### src/rtl/accel_lock_arbiter.sv
// Mutual-exclusion lock in front of one shared accelerator: round-robin grant,
// idle watchdog with forced release, and a one-cycle cooldown between owners.
//
// state    | meaning
// FREE     | no owner; acquire requests are arbitrated round-robin
// HELD     | owner_q holds the accelerator; watchdog running
// COOLDOWN | one dead cycle after release/timeout; requests ignored
module accel_lock_arbiter #(
    parameter int unsigned N_CLIENTS = 2,
    parameter logic [31:0] LOCK_ADDR = 32'h54,
    parameter int unsigned TIMEOUT   = 1024
) (
    input  logic        clk,
    input  logic        rst_n,
    input  logic [31:0] addr_in       [N_CLIENTS],
    input  logic        wr_en_in      [N_CLIENTS],
    input  logic        select_in     [N_CLIENTS],
    input  logic [31:0] data_in       [N_CLIENTS],
    input  logic [31:0] data_accel_in,
    output logic [31:0] addr_o,
    output logic        wr_en_o,
    output logic        accel_select_o,
    output logic [31:0] data_out      [N_CLIENTS],
    output logic [31:0] lock_owner_o,
    output logic        timeout_evt_o
);

    typedef enum logic [1:0] {FREE, HELD, COOLDOWN} state_t;

    localparam logic [31:0] NC      = 32'(N_CLIENTS);
    localparam logic [31:0] TO_LAST = 32'(TIMEOUT - 1);

    state_t      state_q;
    logic [31:0] owner_q;
    logic [31:0] last_owner_q;
    logic [31:0] wdog_q;
    logic        timeout_evt_q;

    logic [N_CLIENTS-1:0] acq;
    logic [N_CLIENTS-1:0] rel;
    logic                 own_sel;
    logic                 own_wr;
    logic                 own_rel;
    logic [31:0]          own_addr;
    logic                 gnt_found;
    logic [31:0]          gnt_idx;
    logic [31:0]          cand;

    always_comb begin
        acq      = '0;
        rel      = '0;
        own_sel  = 1'b0;
        own_wr   = 1'b0;
        own_rel  = 1'b0;
        own_addr = '0;
        for (int i = 0; i < N_CLIENTS; i++) begin
            acq[i] = select_in[i] && wr_en_in[i] && (addr_in[i] == LOCK_ADDR)
                     && (data_in[i] == 32'd1);
            rel[i] = select_in[i] && wr_en_in[i] && (addr_in[i] == LOCK_ADDR)
                     && (data_in[i] == 32'd0);
            if (owner_q == 32'(i)) begin
                own_sel  = select_in[i];
                own_wr   = wr_en_in[i];
                own_rel  = rel[i];
                own_addr = addr_in[i];
            end
        end
    end

    // Search starts one past the previous owner; candidate never exceeds 2N-1,
    // so a single wrap subtraction keeps it in range.
    always_comb begin
        gnt_found = 1'b0;
        gnt_idx   = NC;
        cand      = '0;
        for (int k = 0; k < N_CLIENTS; k++) begin
            cand = last_owner_q + 32'd1 + 32'(k);
            if (cand >= NC) cand = cand - NC;
            for (int j = 0; j < N_CLIENTS; j++) begin
                if (!gnt_found && cand == 32'(j) && acq[j]) begin
                    gnt_found = 1'b1;
                    gnt_idx   = cand;
                end
            end
        end
    end

    always_ff @(posedge clk or negedge rst_n) begin
        if (!rst_n) begin
            state_q       <= FREE;
            owner_q       <= NC;
            last_owner_q  <= NC - 32'd1;
            wdog_q        <= '0;
            timeout_evt_q <= 1'b0;
        end else begin
            timeout_evt_q <= 1'b0;
            case (state_q)
                FREE: begin
                    if (gnt_found) begin
                        state_q      <= HELD;
                        owner_q      <= gnt_idx;
                        last_owner_q <= gnt_idx;
                        wdog_q       <= '0;
                    end
                end
                HELD: begin
                    if (own_rel) begin
                        state_q <= COOLDOWN;
                        owner_q <= NC;
                        wdog_q  <= '0;
                    end else if (own_sel) begin
                        wdog_q <= '0;
                    end else if (wdog_q >= TO_LAST) begin
                        state_q       <= COOLDOWN;
                        owner_q       <= NC;
                        wdog_q        <= '0;
                        timeout_evt_q <= 1'b1;
                    end else begin
                        wdog_q <= wdog_q + 32'd1;
                    end
                end
                COOLDOWN: state_q <= FREE;
                default: begin
                    state_q <= FREE;
                    owner_q <= NC;
                end
            endcase
        end
    end

    assign lock_owner_o  = owner_q;
    assign timeout_evt_o = timeout_evt_q;

    // Lock-register traffic from the owner never reaches the accelerator.
    always_comb begin
        addr_o         = '0;
        wr_en_o        = 1'b0;
        accel_select_o = 1'b0;
        if (state_q == HELD && own_addr != LOCK_ADDR) begin
            addr_o         = own_addr;
            wr_en_o        = own_wr;
            accel_select_o = own_sel;
        end
    end

    always_comb begin
        for (int i = 0; i < N_CLIENTS; i++) begin
            if (addr_in[i] == LOCK_ADDR)
                data_out[i] = owner_q;
            else if (state_q == HELD && owner_q == 32'(i))
                data_out[i] = data_accel_in;
            else
                data_out[i] = '0;
        end
    end

endmodule
### config.mk
export PLATFORM = asap7
export DESIGN_NAME = accel_lock_arbiter
export DESIGN_NICKNAME = d
export VERILOG_FILES = /design/src/rtl/accel_lock_arbiter.sv
export SDC_FILE = /design/constraint.sdc
export NUM_CORES = 1
export LEC_CHECK = 0
export ABC_AREA = 1
export BUFFER_PORTS_ARGS = -buffer_cell BUFx2_ASAP7_75t_R
export CAP_MARGIN = 20
export CORE_AREA = 1 1 12.4 12.6
export CORNER = WC
export CTS_BUF_LIST = BUFx16f_ASAP7_75t_R
export DETAILED_ROUTE_END_ITERATION = 16
export DIE_AREA = 0 0 13.4 13.6
export GPL_ROUTABILITY_DRIVEN = 0
export GPL_TIMING_DRIVEN = 0
export MAX_ROUTING_LAYER = M5
export PLACE_DENSITY = 0.82
export SLEW_MARGIN = 25
export SYNTH_ARGS = -nofsm -noshare
export SYNTH_HDL_FRONTEND = slang
export SYNTH_SLANG_ARGS = --single-unit
### constraint.sdc
# times in ps, capacitances in fF
create_clock -name clk -period 1085 [get_ports clk]
set_input_delay 108.5 -clock clk [delete_from_list [all_inputs] [get_ports clk]]
set_output_delay 108.5 -clock clk [all_outputs]
set_load 2 [all_outputs]
Yosys cells after proc, flatten, opt, wreduce, memory -nomap -nowiden. Cells that the tools add are included.

Word-level logic and storage cells: 103. Register bits after elaboration: 99.

Add/subtract/negate cells: 5. Eq/ne operators: 13. Bitwise operators: 1. Mux-type cells: 44. Reduce and logical (&&, ||, !) cells: 32. $lt $le $gt $ge: 3.

Operators by type and width (number): $mux W32 (21); $eq A32 B1 Y1 const B (5); $logic_not A32 Y1 (5); $add A32 B1 Y32 const B (3); $pmux W32 S3 (1); $eq A32 B7 Y1 const B (2); $ge A32 B2 Y1 const B (2); $pmux W32 S2 (1); $sub A32 B2 Y32 const B (2); $ge A32 B10 Y1 const B (1); $ne A32 B7 Y1 const B (1); $logic_and A1 B1 Y1 (18); $mux W1 (16); $mux W2 (4); $ne A3 B3 Y1 const B (2); $pmux W2 S2 (1); $reduce_and A2 Y1 (2); $reduce_and A4 Y1 (1); $logic_not A1 Y1 (3); $reduce_and A3 Y1 (1); $eq A2 B1 Y1 const B (1); $eq A2 B2 Y1 const B (1); $logic_not A2 Y1 (1); $ne A2 B2 Y1 const B (1); other kinds (2) (2).

Longest topological paths before layout. Gate-level depths: netlist of the first run.

Word-level depth: 20. Depth in mapped cells: 12. Mapped depth without buffers: 12.

Least setup slack after synthesis of the first run. No wires, ideal clock.

Path kind: reg2out. Start: reg owner_q[1], in the netlist lock_owner_o[1]. End: out addr_o[10]. Data arrival time: 490.9 ps. Cell stages (with the launch flop): 12. Setup slack: 485.6 ps. Data required time: 976.5 ps. Cell sequence: DFFASRHQNx1 -> INVx3 -> NOR2x2 -> BUFx3 -> AO22x1 -> INVx1 -> AND4x1 -> AND2x2 -> NAND2x1 -> OAI21x1 -> BUFx6f -> NOR2x1.

Cells in the longest elaborated chain, start to end: 6.

RTL lines: from (decl) (RTL line 34) `logic [31:0] owner_q;`; from (signal assigned) (RTL line 101) `owner_q <= gnt_idx;`; $logic_not A32 Y1 (RTL line 61) `if (owner_q == 32'(i)) begin`; $mux W32 (RTL line 61); $mux W32 * (RTL line 61); $ne A32 B7 Y1 (RTL line 139) `if (state_q == HELD && own_addr != LOCK_ADDR) begin`; $logic_and A1 B1 Y1 (RTL line 139); $mux W32 * (RTL line 139); to (decl) (RTL line 20) `output logic [31:0] addr_o,`.

Mark *: on every way between the ends. The rest lies on a longest branch, timed or not.

Final worst setup path of the first run.
Start: reg owner_q[1], in the netlist lock_owner_o[1]. End: out addr_o[7].

Same word-level chain as after synthesis.

==> results of run 1 <==
## how the worst min path moves through the flow
stage	cells past startpoint	endpoint	startpoint	slack [ps]
floorplan	0	last_owner_q[0]	rst_n	66
global placement	1	last_owner_q[0]	last_owner_q[0]	89
detailed placement	1	last_owner_q[0]	last_owner_q[0]	88
CTS	1	wdog_q[1]	rst_n	75
global route	1	wdog_q[0]	rst_n	77
finish	1	wdog_q[1]	rst_n	75
## metal layers
metal,wire [um],track usage,vias up
M2,604,0.2473,2709
M1,-,-,2419
M4,277,0.04395,148
M5,187,0.06133,0
M7,0,-,-
M6,0,-,0
M3,643,0.1956,524
## final cells by class
class | count | area [um^2]
tie cells | 47 | 2.056
clock buffers | 3 | 0.9623
fillers | 795 | 47.12
flip-flops and latches | 17 | 6.444
repair buffers | 266 | 19.39
plain buffers | 52 | 4.024
inverters | 75 | 3.324
multi-input cells | 443 | 42.76
clock inverters | 1 | 0.05832
well taps | 84 | 2.449
## critical path: stages, from the launching register on
cell         delay, ps
DFFASRHQNx1        113
INVx3               31
NOR2x2              30
BUFx2               62
AO22x1              60
NOR2x1              25
AND4x1              49
NAND2x1             18
OAI21x1             79
BUFx6f              66
NOR2x1              20
BUFx2               37
## flip-flops by register name, summed over array words and instances, names as in the netlist
signal         count
last_owner_q       2
lock_owner_o       2
state_q            2
timeout_evt_o      1
wdog_q            10
## cells in the mapped netlist, types with 2 or more instances
cell | number | area, um^2
AND2x2 | 28 | 2.449
BUFx2 | 48 | 3.499
OR2x2 | 3 | 0.2624
AOI22x1 | 3 | 0.4374
AND4x1 | 6 | 0.6124
OAI21x1 | 13 | 1.516
AND3x1 | 73 | 6.386
NAND2x1 | 85 | 7.436
AO21x1 | 6 | 0.5249
INVx1 | 73 | 3.193
NOR2x1 | 161 | 14.08
XOR2x2 | 8 | 1.283
BUFx6f | 3 | 0.4374
NOR3x1 | 8 | 1.283
NAND3x1 | 9 | 1.443
DFFASRHQNx1 | 17 | 6.444
OR4x1 | 2 | 0.2041
AOI21x1 | 4 | 0.4666
AO22x1 | 30 | 3.937
OR3x1 | 2 | 0.1750
## kinds of logic (layout without fill, tap and decap cells)
| group | Yosys count | in the layout | synth area share |
|---|---|---|---|
| other cells | 2 | 47 | 0.001544 |
| compound gates | 57 | 57 | 0.1236 |
| buf+inv | 127 | 397 | 0.1297 |
| simple gates | 378 | 378 | 0.6088 |
| flops | 17 | 17 | 0.1138 |
| xor+xnor | 8 | 8 | 0.02265 |
## report_power, final
part           switching (mW)  internal (mW)
combinational          0.0101        0.00954
sequential                  0         0.0101
clock                 0.00568         0.0151
total                  0.0158         0.0347
## placed cells by master, fill, tap and decap left out
master	instances
NOR3x1	8
XOR2x2	8
AO22x1	30
AND4x1	6
TIELOx1	30
AOI22x1	3
OR3x1	2
OAI21x1	13
INVx3	1
NAND3x1	9
TIEHIx1	17
OA211x2	1
OR4x1	2
NOR2x2	1
INVx2	2
AND2x2	28
AND3x1	73
BUFx3	1
BUFx16f	3
AO21x1	6
DFFASRHQNx1	17
INVx1	73
OR2x2	3
AOI21x1	4
NOR2x1	161
NAND2x1	85
BUFx2	314
BUFx6f	3
## metrics by stage
step	setup WS (ps)	hold slack, ps	power, mW	utilization	cell area [um^2]
2_1_floorplan	485.6	65.66	0.01858	-	58.61
5_1_grt	318.1	77.32	0.05350	0.6336	81.47
3_5_place_dp	401.5	87.89	0.03077	0.6256	80.45
3_3_place_gp	401.0	88.74	0.03065	0.6256	80.45
4_1_cts	345.8	75.24	0.05166	0.6336	81.47
6_report	332.9	74.60	0.05161	0.6336	81.47
==> impl_metrics.py, run 1 <==
metrics = {
    "sta": {
        "timing.fmax_ghz": 1.330,
        "rsz0062_at_grt": "false",
        "fin_skew_ps": 1.718,
        "tightest_slew_ps": 159.0,
        "drv_slew": 0,
        "finalCritPeriodShare": 0.6932,
        "min_period_ps": 752.1,
        "finalSetupTns_ps": 0,
        "max_slew_margin": 0.5030,
        "setup_viol": 0,
        "hold_viol": 0,
    },
    "final_layout": {
        "drive_gt1_frac": 0.4038,
        "instances_no_fill": 988,
        "diodes": 0,
        "syn2layout_area_growth_pct": 43.84,
        "final_nets": 1071,
    },
    "worst_setup_path": {
        "cp-start-kind": "flop",
        "worstSetupPathType": "reg2out",
        "critical_path.endpoint_type": "output pin",
        "r2r-end": "wdog_q[3]",
        "r2r_start": "wdog_q[0]",
        "r2r_cells": 10,
        "arrival_ps": 644,
        "cp.required_ps": 977,
        "critPathLaunch": "lock_owner_o[1]",
        "rrSetupSlack_ps": 550,
        "crit_end": "addr_o[7]",
        "critPathMaxFanout": 10,
    },
    "floorplanning": {
        "core_um2": 128.6,
        "io_pins": 297,
        "fp.dieArea_um2": 182.2,
        "row_count": 42,
        "die_w_um": 13.40,
        "initial_core_util": 0.4405,
        "die_h_um": 13.60,
    },
    "yosys": {
        "syn_area_um2": 56.64,
        "synthCells": 589,
        "ys_async_sr_fraction": 1.000,
        "synth.avg_cell_area_um2": 0.09617,
        "yosys_warnings": 1,
        "synth_cell_types": 27,
        "ys_ff_latch": 17,
        "yosysSeqAreaShare": 0.1138,
        "synth_top_flop_cell": "DFFASRHQNx1",
    },
    "clock_tree": {
        "cts_max_level": 1,
        "postCtsResizedCells": 0,
        "path_clk_slew_ps": 13,
        "cts_setup_buffers": 0,
        "clock_latency_ps": 49,
        "tritoncts": "done",
        "clkSinkCount": 17,
        "cts-buffers-inserted": 3,
        "cts_root_buffer": "BUFx16f",
        "clk_path_buf_depth": 2,
        "ctsHoldBuffers": 0,
    },
    "power_and_ir_drop": {
        "power_density_mw_per_mm2": 633.4,
        "cellLeakagePower_nw": 1101,
        "ir_drop_mv": 0.3915,
    },
    "drt": {
        "via_per_inst": 5.870,
        "postRouteAntennaNets": 0,
        "wl_per_cell_um": 1.734,
        "first_pass_iters": 3,
        "drc": 0,
        "wirelength_mm": 1.713,
        "drt_iter0_markers": 75,
        "vias": 5800,
    },
    "outcome": {
        "status": "finished clean",
    },
    "placement": {
        "place_inst": 984,
        "portBuffers": 266,
        "dp_hpwl_mm": 1.558,
    },
    "global_routing": {
        "grt_util_all_layers": 0.1446,
        "grt_overflow_total": 0,
        "grt_pass1_vias": 5727,
        "grt_max_degree": 18,
        "grt_pass1_wl_mm": 2.618,
    },
    "min_path": {
        "hp-class": "in2async",
    },
    "flow_run": {
        "cap_viol_max_count": 0,
    },
}
(Power assumes the default switching activity.)
==> run 2: changes to the inputs <==
CORE_AREA = 1 1 13 13.2   (was 1 1 12.4 12.6)
DIE_AREA = 0 0 14 14.2   (was 0 0 13.4 13.6)
PLACE_DENSITY = 0.78   (was 0.82)
clock period = 680 ps   (was 1085 ps; I/O delays follow)
==> run 2 against run 1 <==
Against the previous run:
- setup slack worse by 310 ps
- clock skew is 0.066 ps higher
- global-route usage is 1.3 points lower
- final area is 0.41% higher
- critical endpoint is now addr_o[6]
- largest cell class unchanged
==> impl_metrics.py, run 2 (synthesis results as in run 1) <==
metrics = {
    "placement": {
        "portBuffers": 266,
        "dp_hpwl_mm": 1.592,
        "dp_slack_ps": 44.95,
    },
    "power_and_ir_drop": {
        "ir_drop_mv": 0.5471,
        "cellLeakagePower_nw": 1106,
        "power_density_mw_per_mm2": 1002,
    },
    "sta": {
        "hold_viol": 0,
        "setup_viol": 0,
        "drv_slew": 0,
        "finalCritPeriodShare": 0.9666,
        "fin_skew_ps": 1.784,
        "rsz0062_at_grt": "false",
        "timing.fmax_ghz": 1.521,
        "fin_ws_ps": 22.71,
        "min_period_ps": 657.3,
        "tightest_slew_ps": 117.9,
        "max_slew_margin": 0.6316,
        "finalSetupTns_ps": 0,
    },
    "global_routing": {
        "grt_max_degree": 18,
        "grt_util_all_layers": 0.1318,
        "grt_overflow_total": 0,
        "grt_pass1_vias": 5645,
        "grt_pass1_wl_mm": 2.610,
    },
    "worst_setup_path": {
        "crit_chain": "INVx3 -> NOR2x2 -> BUFx2 -> AO22x1 -> NOR2x1 -> AND4x1 -> NAND2x1 -> OAI21x1 -> BUFx6f -> NOR2x1 -> BUFx2",
        "arrival_ps": 589,
        "crit_path_max_incr_delay_ps": 107,
        "worstSetupPathType": "reg2out",
        "cp.required_ps": 612,
        "critPathMaxFanout": 10,
        "cp-start-kind": "flop",
        "slowest_stage": "DFFASRHQNx1",
        "critical_path.endpoint_type": "output pin",
    },
    "flow_run": {
        "cap_viol_max_count": 0,
    },
    "final_layout": {
        "largest_reg_flops": 10,
        "regMostFlops": "wdog_q",
        "final_nets": 1074,
        "syn2layout_area_growth_pct": 44.43,
        "final_common_cell": "BUFx2",
        "diodes": 0,
        "final_cell_mix": "BUFx2, NOR2x1, NAND2x1",
        "drive_gt1_frac": 0.4057,
    },
    "clock_tree": {
        "clock_latency_ps": 50,
        "clk_path_buf_depth": 2,
        "cts-buffers-inserted": 3,
        "clkSinkCount": 17,
        "path_clk_slew_ps": 14,
        "tritoncts": "done",
        "cts_root_buffer": "BUFx16f",
        "cts_max_level": 1,
    },
    "floorplanning": {
        "core_um2": 141.8,
        "die_h_um": 14.20,
        "die_w_um": 14,
        "fp.dieArea_um2": 198.8,
        "row_count": 44,
        "initial_core_util": 0.3995,
        "io_pins": 297,
    },
    "drt": {
        "wirelength_mm": 1.754,
        "drt_iter0_markers": 109,
        "postRouteAntennaNets": 0,
        "drc": 0,
        "first_pass_iters": 4,
        "via_per_inst": 5.898,
        "vias": 5869,
        "wl_per_cell_um": 1.763,
    },
    "outcome": {
        "status": "finished clean",
    },
    "min_path": {
        "hp-class": "in2async",
    },
}
[run 2: changes by cell type in the layout (fill, tap and decap cells not counted), sizes merged]
cell  delta
BUF      +3
[run 2: repair_timing]
item / 4_1_cts / 5_1_grt
cloned: 0 / 0
hold buffers: 0 / 0
gates resized for setup: 0 / 0
setup endpoints to repair: 30 / 3
setup buffers: 2 / 1
pin swaps: 1 / 0
[run 2: per-stage QoR]
stage               cell area (um^2)  instances  power (mW)  utilization  hold slack (ps)
CTS                            81.74        994     0.08196       0.5765            36.08
global route                   81.81        995     0.08488       0.5770            35.33
global placement               80.57        988     0.04816       0.5683            88.15
floorplan                      58.61        634     0.02923            -            25.16
finish                         81.81        995     0.08197       0.5770            33.68
detailed placement             80.57        988     0.04841       0.5683            88.36
[run 2: power breakdown]
part | switching [mW] | leakage [nW] | internal, mW
clock | 0.00947 | 21.9 | 0.0241
sequential | 0 | 40.9 | 0.0161
combinational | 0.0160 | 1040 | 0.0152
[run 2: worst max-delay path: cells and delay by family (launching register included)]
kind / cells / cell delay, ps
buf+inv: 4 / 183
simple gates: 5 / 138
compound gates: 2 / 107
flops: 1 / 107
[run 2: final timing paths]
| check | cells past startpoint | from | to | slack [ps] |
|---|---|---|---|---|
| worst min-delay path | 1 | rst_n | wdog_q[1] | 34 |
| worst max-delay path | 11 | lock_owner_o[1] | addr_o[6] | 23 |
| worst max register to register | 10 | wdog_q[0] | wdog_q[3] | 146 |
| min in group clk | 1 | last_owner_q[0] | last_owner_q[0] | 89 |
| worst min register to register | 1 | last_owner_q[0] | last_owner_q[0] | 89 |
| max in group asynchronous | 1 | rst_n | lock_owner_o[1] | 582 |
[run 2: area by class of cell]
class / instances / area (um^2)
Buffer: 52 / 4.024
Clock buffer: 3 / 0.9623
Clock inverter: 1 / 0.05832
Fill cell: 899 / 59.97
Inverter: 75 / 3.324
Multi-Input combinational cell: 443 / 42.76
Sequential cell: 17 / 6.444
Tap cell: 88 / 2.566
Tie cell: 47 / 2.056
Timing Repair Buffer: 269 / 19.61
[run 2: layer usage]
layer | wire (um) | vias up | track usage
M1 | - | 2425 | -
M2 | 620 | 2742 | 0.2256
M3 | 656 | 536 | 0.1723
M4 | 274 | 166 | 0.04330
M5 | 202 | 0 | 0.06070
M6 | 0 | 0 | -
M7 | 0 | - | -
==> run 3: changes to the inputs <==
REMOVE_ABC_BUFFERS = 1   (was default)
==> run 3 against run 2 <==
Against the previous run:
- clock skew is essentially flat
- total power shrank 2.6%
- global-route usage grew 0.31 points
- via count grew 0.43%
- flip-flop and latch count is the same
- core utilization shrank 0.91 points
- first-iteration DRC count grew 6.4%
- sequential share of layout area grew 0.13 points
- register-to-register slack lost 24 ps
- setup slack lost 7.8 ps
- critical path type unchanged
==> impl_metrics.py, run 3 (synthesis results as in run 1) <==
metrics = {
    "outcome": {
        "status": "finished clean",
    },
    "drt": {
        "drt_iter0_markers": 116,
        "drc": 0,
        "wl_per_cell_um": 1.889,
        "vias": 5894,
        "postRouteAntennaNets": 0,
        "wirelength_mm": 1.823,
        "first_pass_iters": 4,
        "via_per_inst": 6.108,
    },
    "sta": {
        "timing.fmax_ghz": 1.504,
        "setup_viol": 0,
        "finalCritPeriodShare": 0.9781,
        "max_slew_margin": 0.4475,
        "fin_skew_ps": 1.745,
        "fin_ws_ps": 14.92,
        "drv_slew": 0,
        "hold_viol": 0,
        "tightest_slew_ps": 176.8,
        "min_period_ps": 665.1,
        "finalSetupTns_ps": 0,
    },
    "worst_setup_path": {
        "worstSetupPathType": "reg2out",
        "path_common_cell": "BUFx6f",
        "arrival_ps": 597,
        "crit_chain": "INVx3 -> NOR2x2 -> AO22x1 -> INVx1 -> AND4x1 -> AND2x2 -> NAND2x1 -> OAI21x1 -> BUFx6f -> BUFx6f -> BUFx4f -> NOR2x1 -> BUFx2",
        "critical_path.endpoint_type": "output pin",
        "slowest_stage": "DFFASRHQNx1",
        "r2r-end": "wdog_q[3]",
        "r2r_cells": 9,
        "critPathMaxFanout": 6,
        "cpLargestDelayFamily": "buffers and inverters",
        "cp.required_ps": 612,
        "path_depth": 13,
        "crit_path_max_incr_delay_ps": 114,
        "r2r_start": "wdog_q[0]",
        "path_buf_inv": 6,
        "rrSetupSlack_ps": 122,
        "cp-start-kind": "flop",
    },
    "flow_run": {
        "cap_viol_max_count": 0,
    },
    "clock_tree": {
        "path_clk_slew_ps": 14,
        "clock_latency_ps": 49,
        "cts_root_buffer": "BUFx16f",
        "ctsHoldBuffers": 0,
        "clkSinkCount": 17,
        "clk_path_buf_depth": 2,
        "tritoncts": "done",
        "cts-buffers-inserted": 3,
        "cts_max_level": 1,
    },
    "global_routing": {
        "grt_util_all_layers": 0.1348,
        "grt_overflow_total": 0,
        "grt_max_degree": 36,
        "grt_pass1_wl_mm": 2.673,
        "grt_pass1_vias": 5660,
    },
    "final_layout": {
        "largest_reg_flops": 10,
        "instances_no_fill": 965,
        "final_nets": 1044,
        "fin_area_um2": 80.53,
        "syn2layout_area_growth_pct": 42.16,
        "final_common_cell": "BUFx2",
        "fin_util": 0.5680,
        "drive_gt1_frac": 0.3865,
        "regMostFlops": "wdog_q",
        "final_cell_mix": "BUFx2, NOR2x1, NAND2x1",
        "diodes": 0,
    },
    "floorplanning": {
        "die_h_um": 14.20,
        "die_w_um": 14,
        "core_um2": 141.8,
        "fp.dieArea_um2": 198.8,
        "row_count": 44,
        "io_pins": 297,
        "initial_core_util": 0.3995,
    },
    "placement": {
        "portBuffers": 266,
        "dp_slack_ps": -20.31,
        "place_area_um2": 77.87,
        "dp_hpwl_mm": 1.573,
        "place_inst": 946,
    },
    "power_and_ir_drop": {
        "cellLeakagePower_nw": 1057,
        "ir_drop_mv": 0.6893,
        "power_density_mw_per_mm2": 991.5,
    },
    "min_path": {
        "hp-class": "in2async",
    },
}
-- run 3: changes by cell type in the layout (fill, tap and decap cells not counted), sizes merged --
| cell | delta |
|---|---|
| AND2 | +1 |
| BUF | -35 |
| NOR2 | +4 |
-- run 3: how the worst max path moves through the flow --
stage | startpoint | end | slack (ps)
final | lock_owner_o[1] | addr_o[4] | 15
after global routing | lock_owner_o[1] | addr_o[4] | -2
after global placement | lock_owner_o[1] | addr_o[14] | -175
after detailed placement | lock_owner_o[1] | addr_o[23] | -20
after floorplan | lock_owner_o[1] | accel_select_o | -62
after CTS | lock_owner_o[1] | addr_o[23] | 7
-- run 3: cell type report --
class	instances	area (um^2)
clock inverters	1	0.05832
well taps	88	2.566
fillers	833	61.25
clock buffers	3	0.9623
multi-input cells	448	43.58
tie cells	47	2.056
repair buffers	286	21.52
inverters	75	3.339
flip-flops and latches	17	6.444
-- run 3: metrics by stage --
stage                     hold WS, ps  power, mW
after floorplan                 25.16    0.02687
after global placement          87.37    0.04581
after detailed placement        88.46    0.04616
after CTS                       37.67    0.07968
after global routing            39.02    0.08230
final                           35.26    0.07984
-- run 3: repair_timing --
| item | in CTS | in global routing |
|---|---|---|
| gates resized for setup | 2 | 7 |
| endpoints found under the setup margin | 26 | 12 |
| setup buffers | 4 | 8 |
| cloned | 2 | 3 |
| pin swaps | 2 | 3 |
-- run 3: power breakdown --
| group | total, mW | switching (mW) | internal [mW] |
|---|---|---|---|
| clock network | 0.0336 | 0.00942 | 0.0241 |
| logic | 0.0301 | 0.0157 | 0.0134 |
| registers | 0.0161 | 0 | 0.0161 |
| total | 0.0798 | 0.0251 | 0.0536 |
-- run 3: layer usage --
layer | global-route usage | up-vias | wire [um]
M1 | - | 2370 | -
M2 | 0.2262 | 2876 | 627
M3 | 0.1951 | 524 | 746
M4 | 0.04952 | 124 | 310
M5 | 0.03671 | 0 | 139
M6 | - | 0 | 0
M7 | - | - | 0
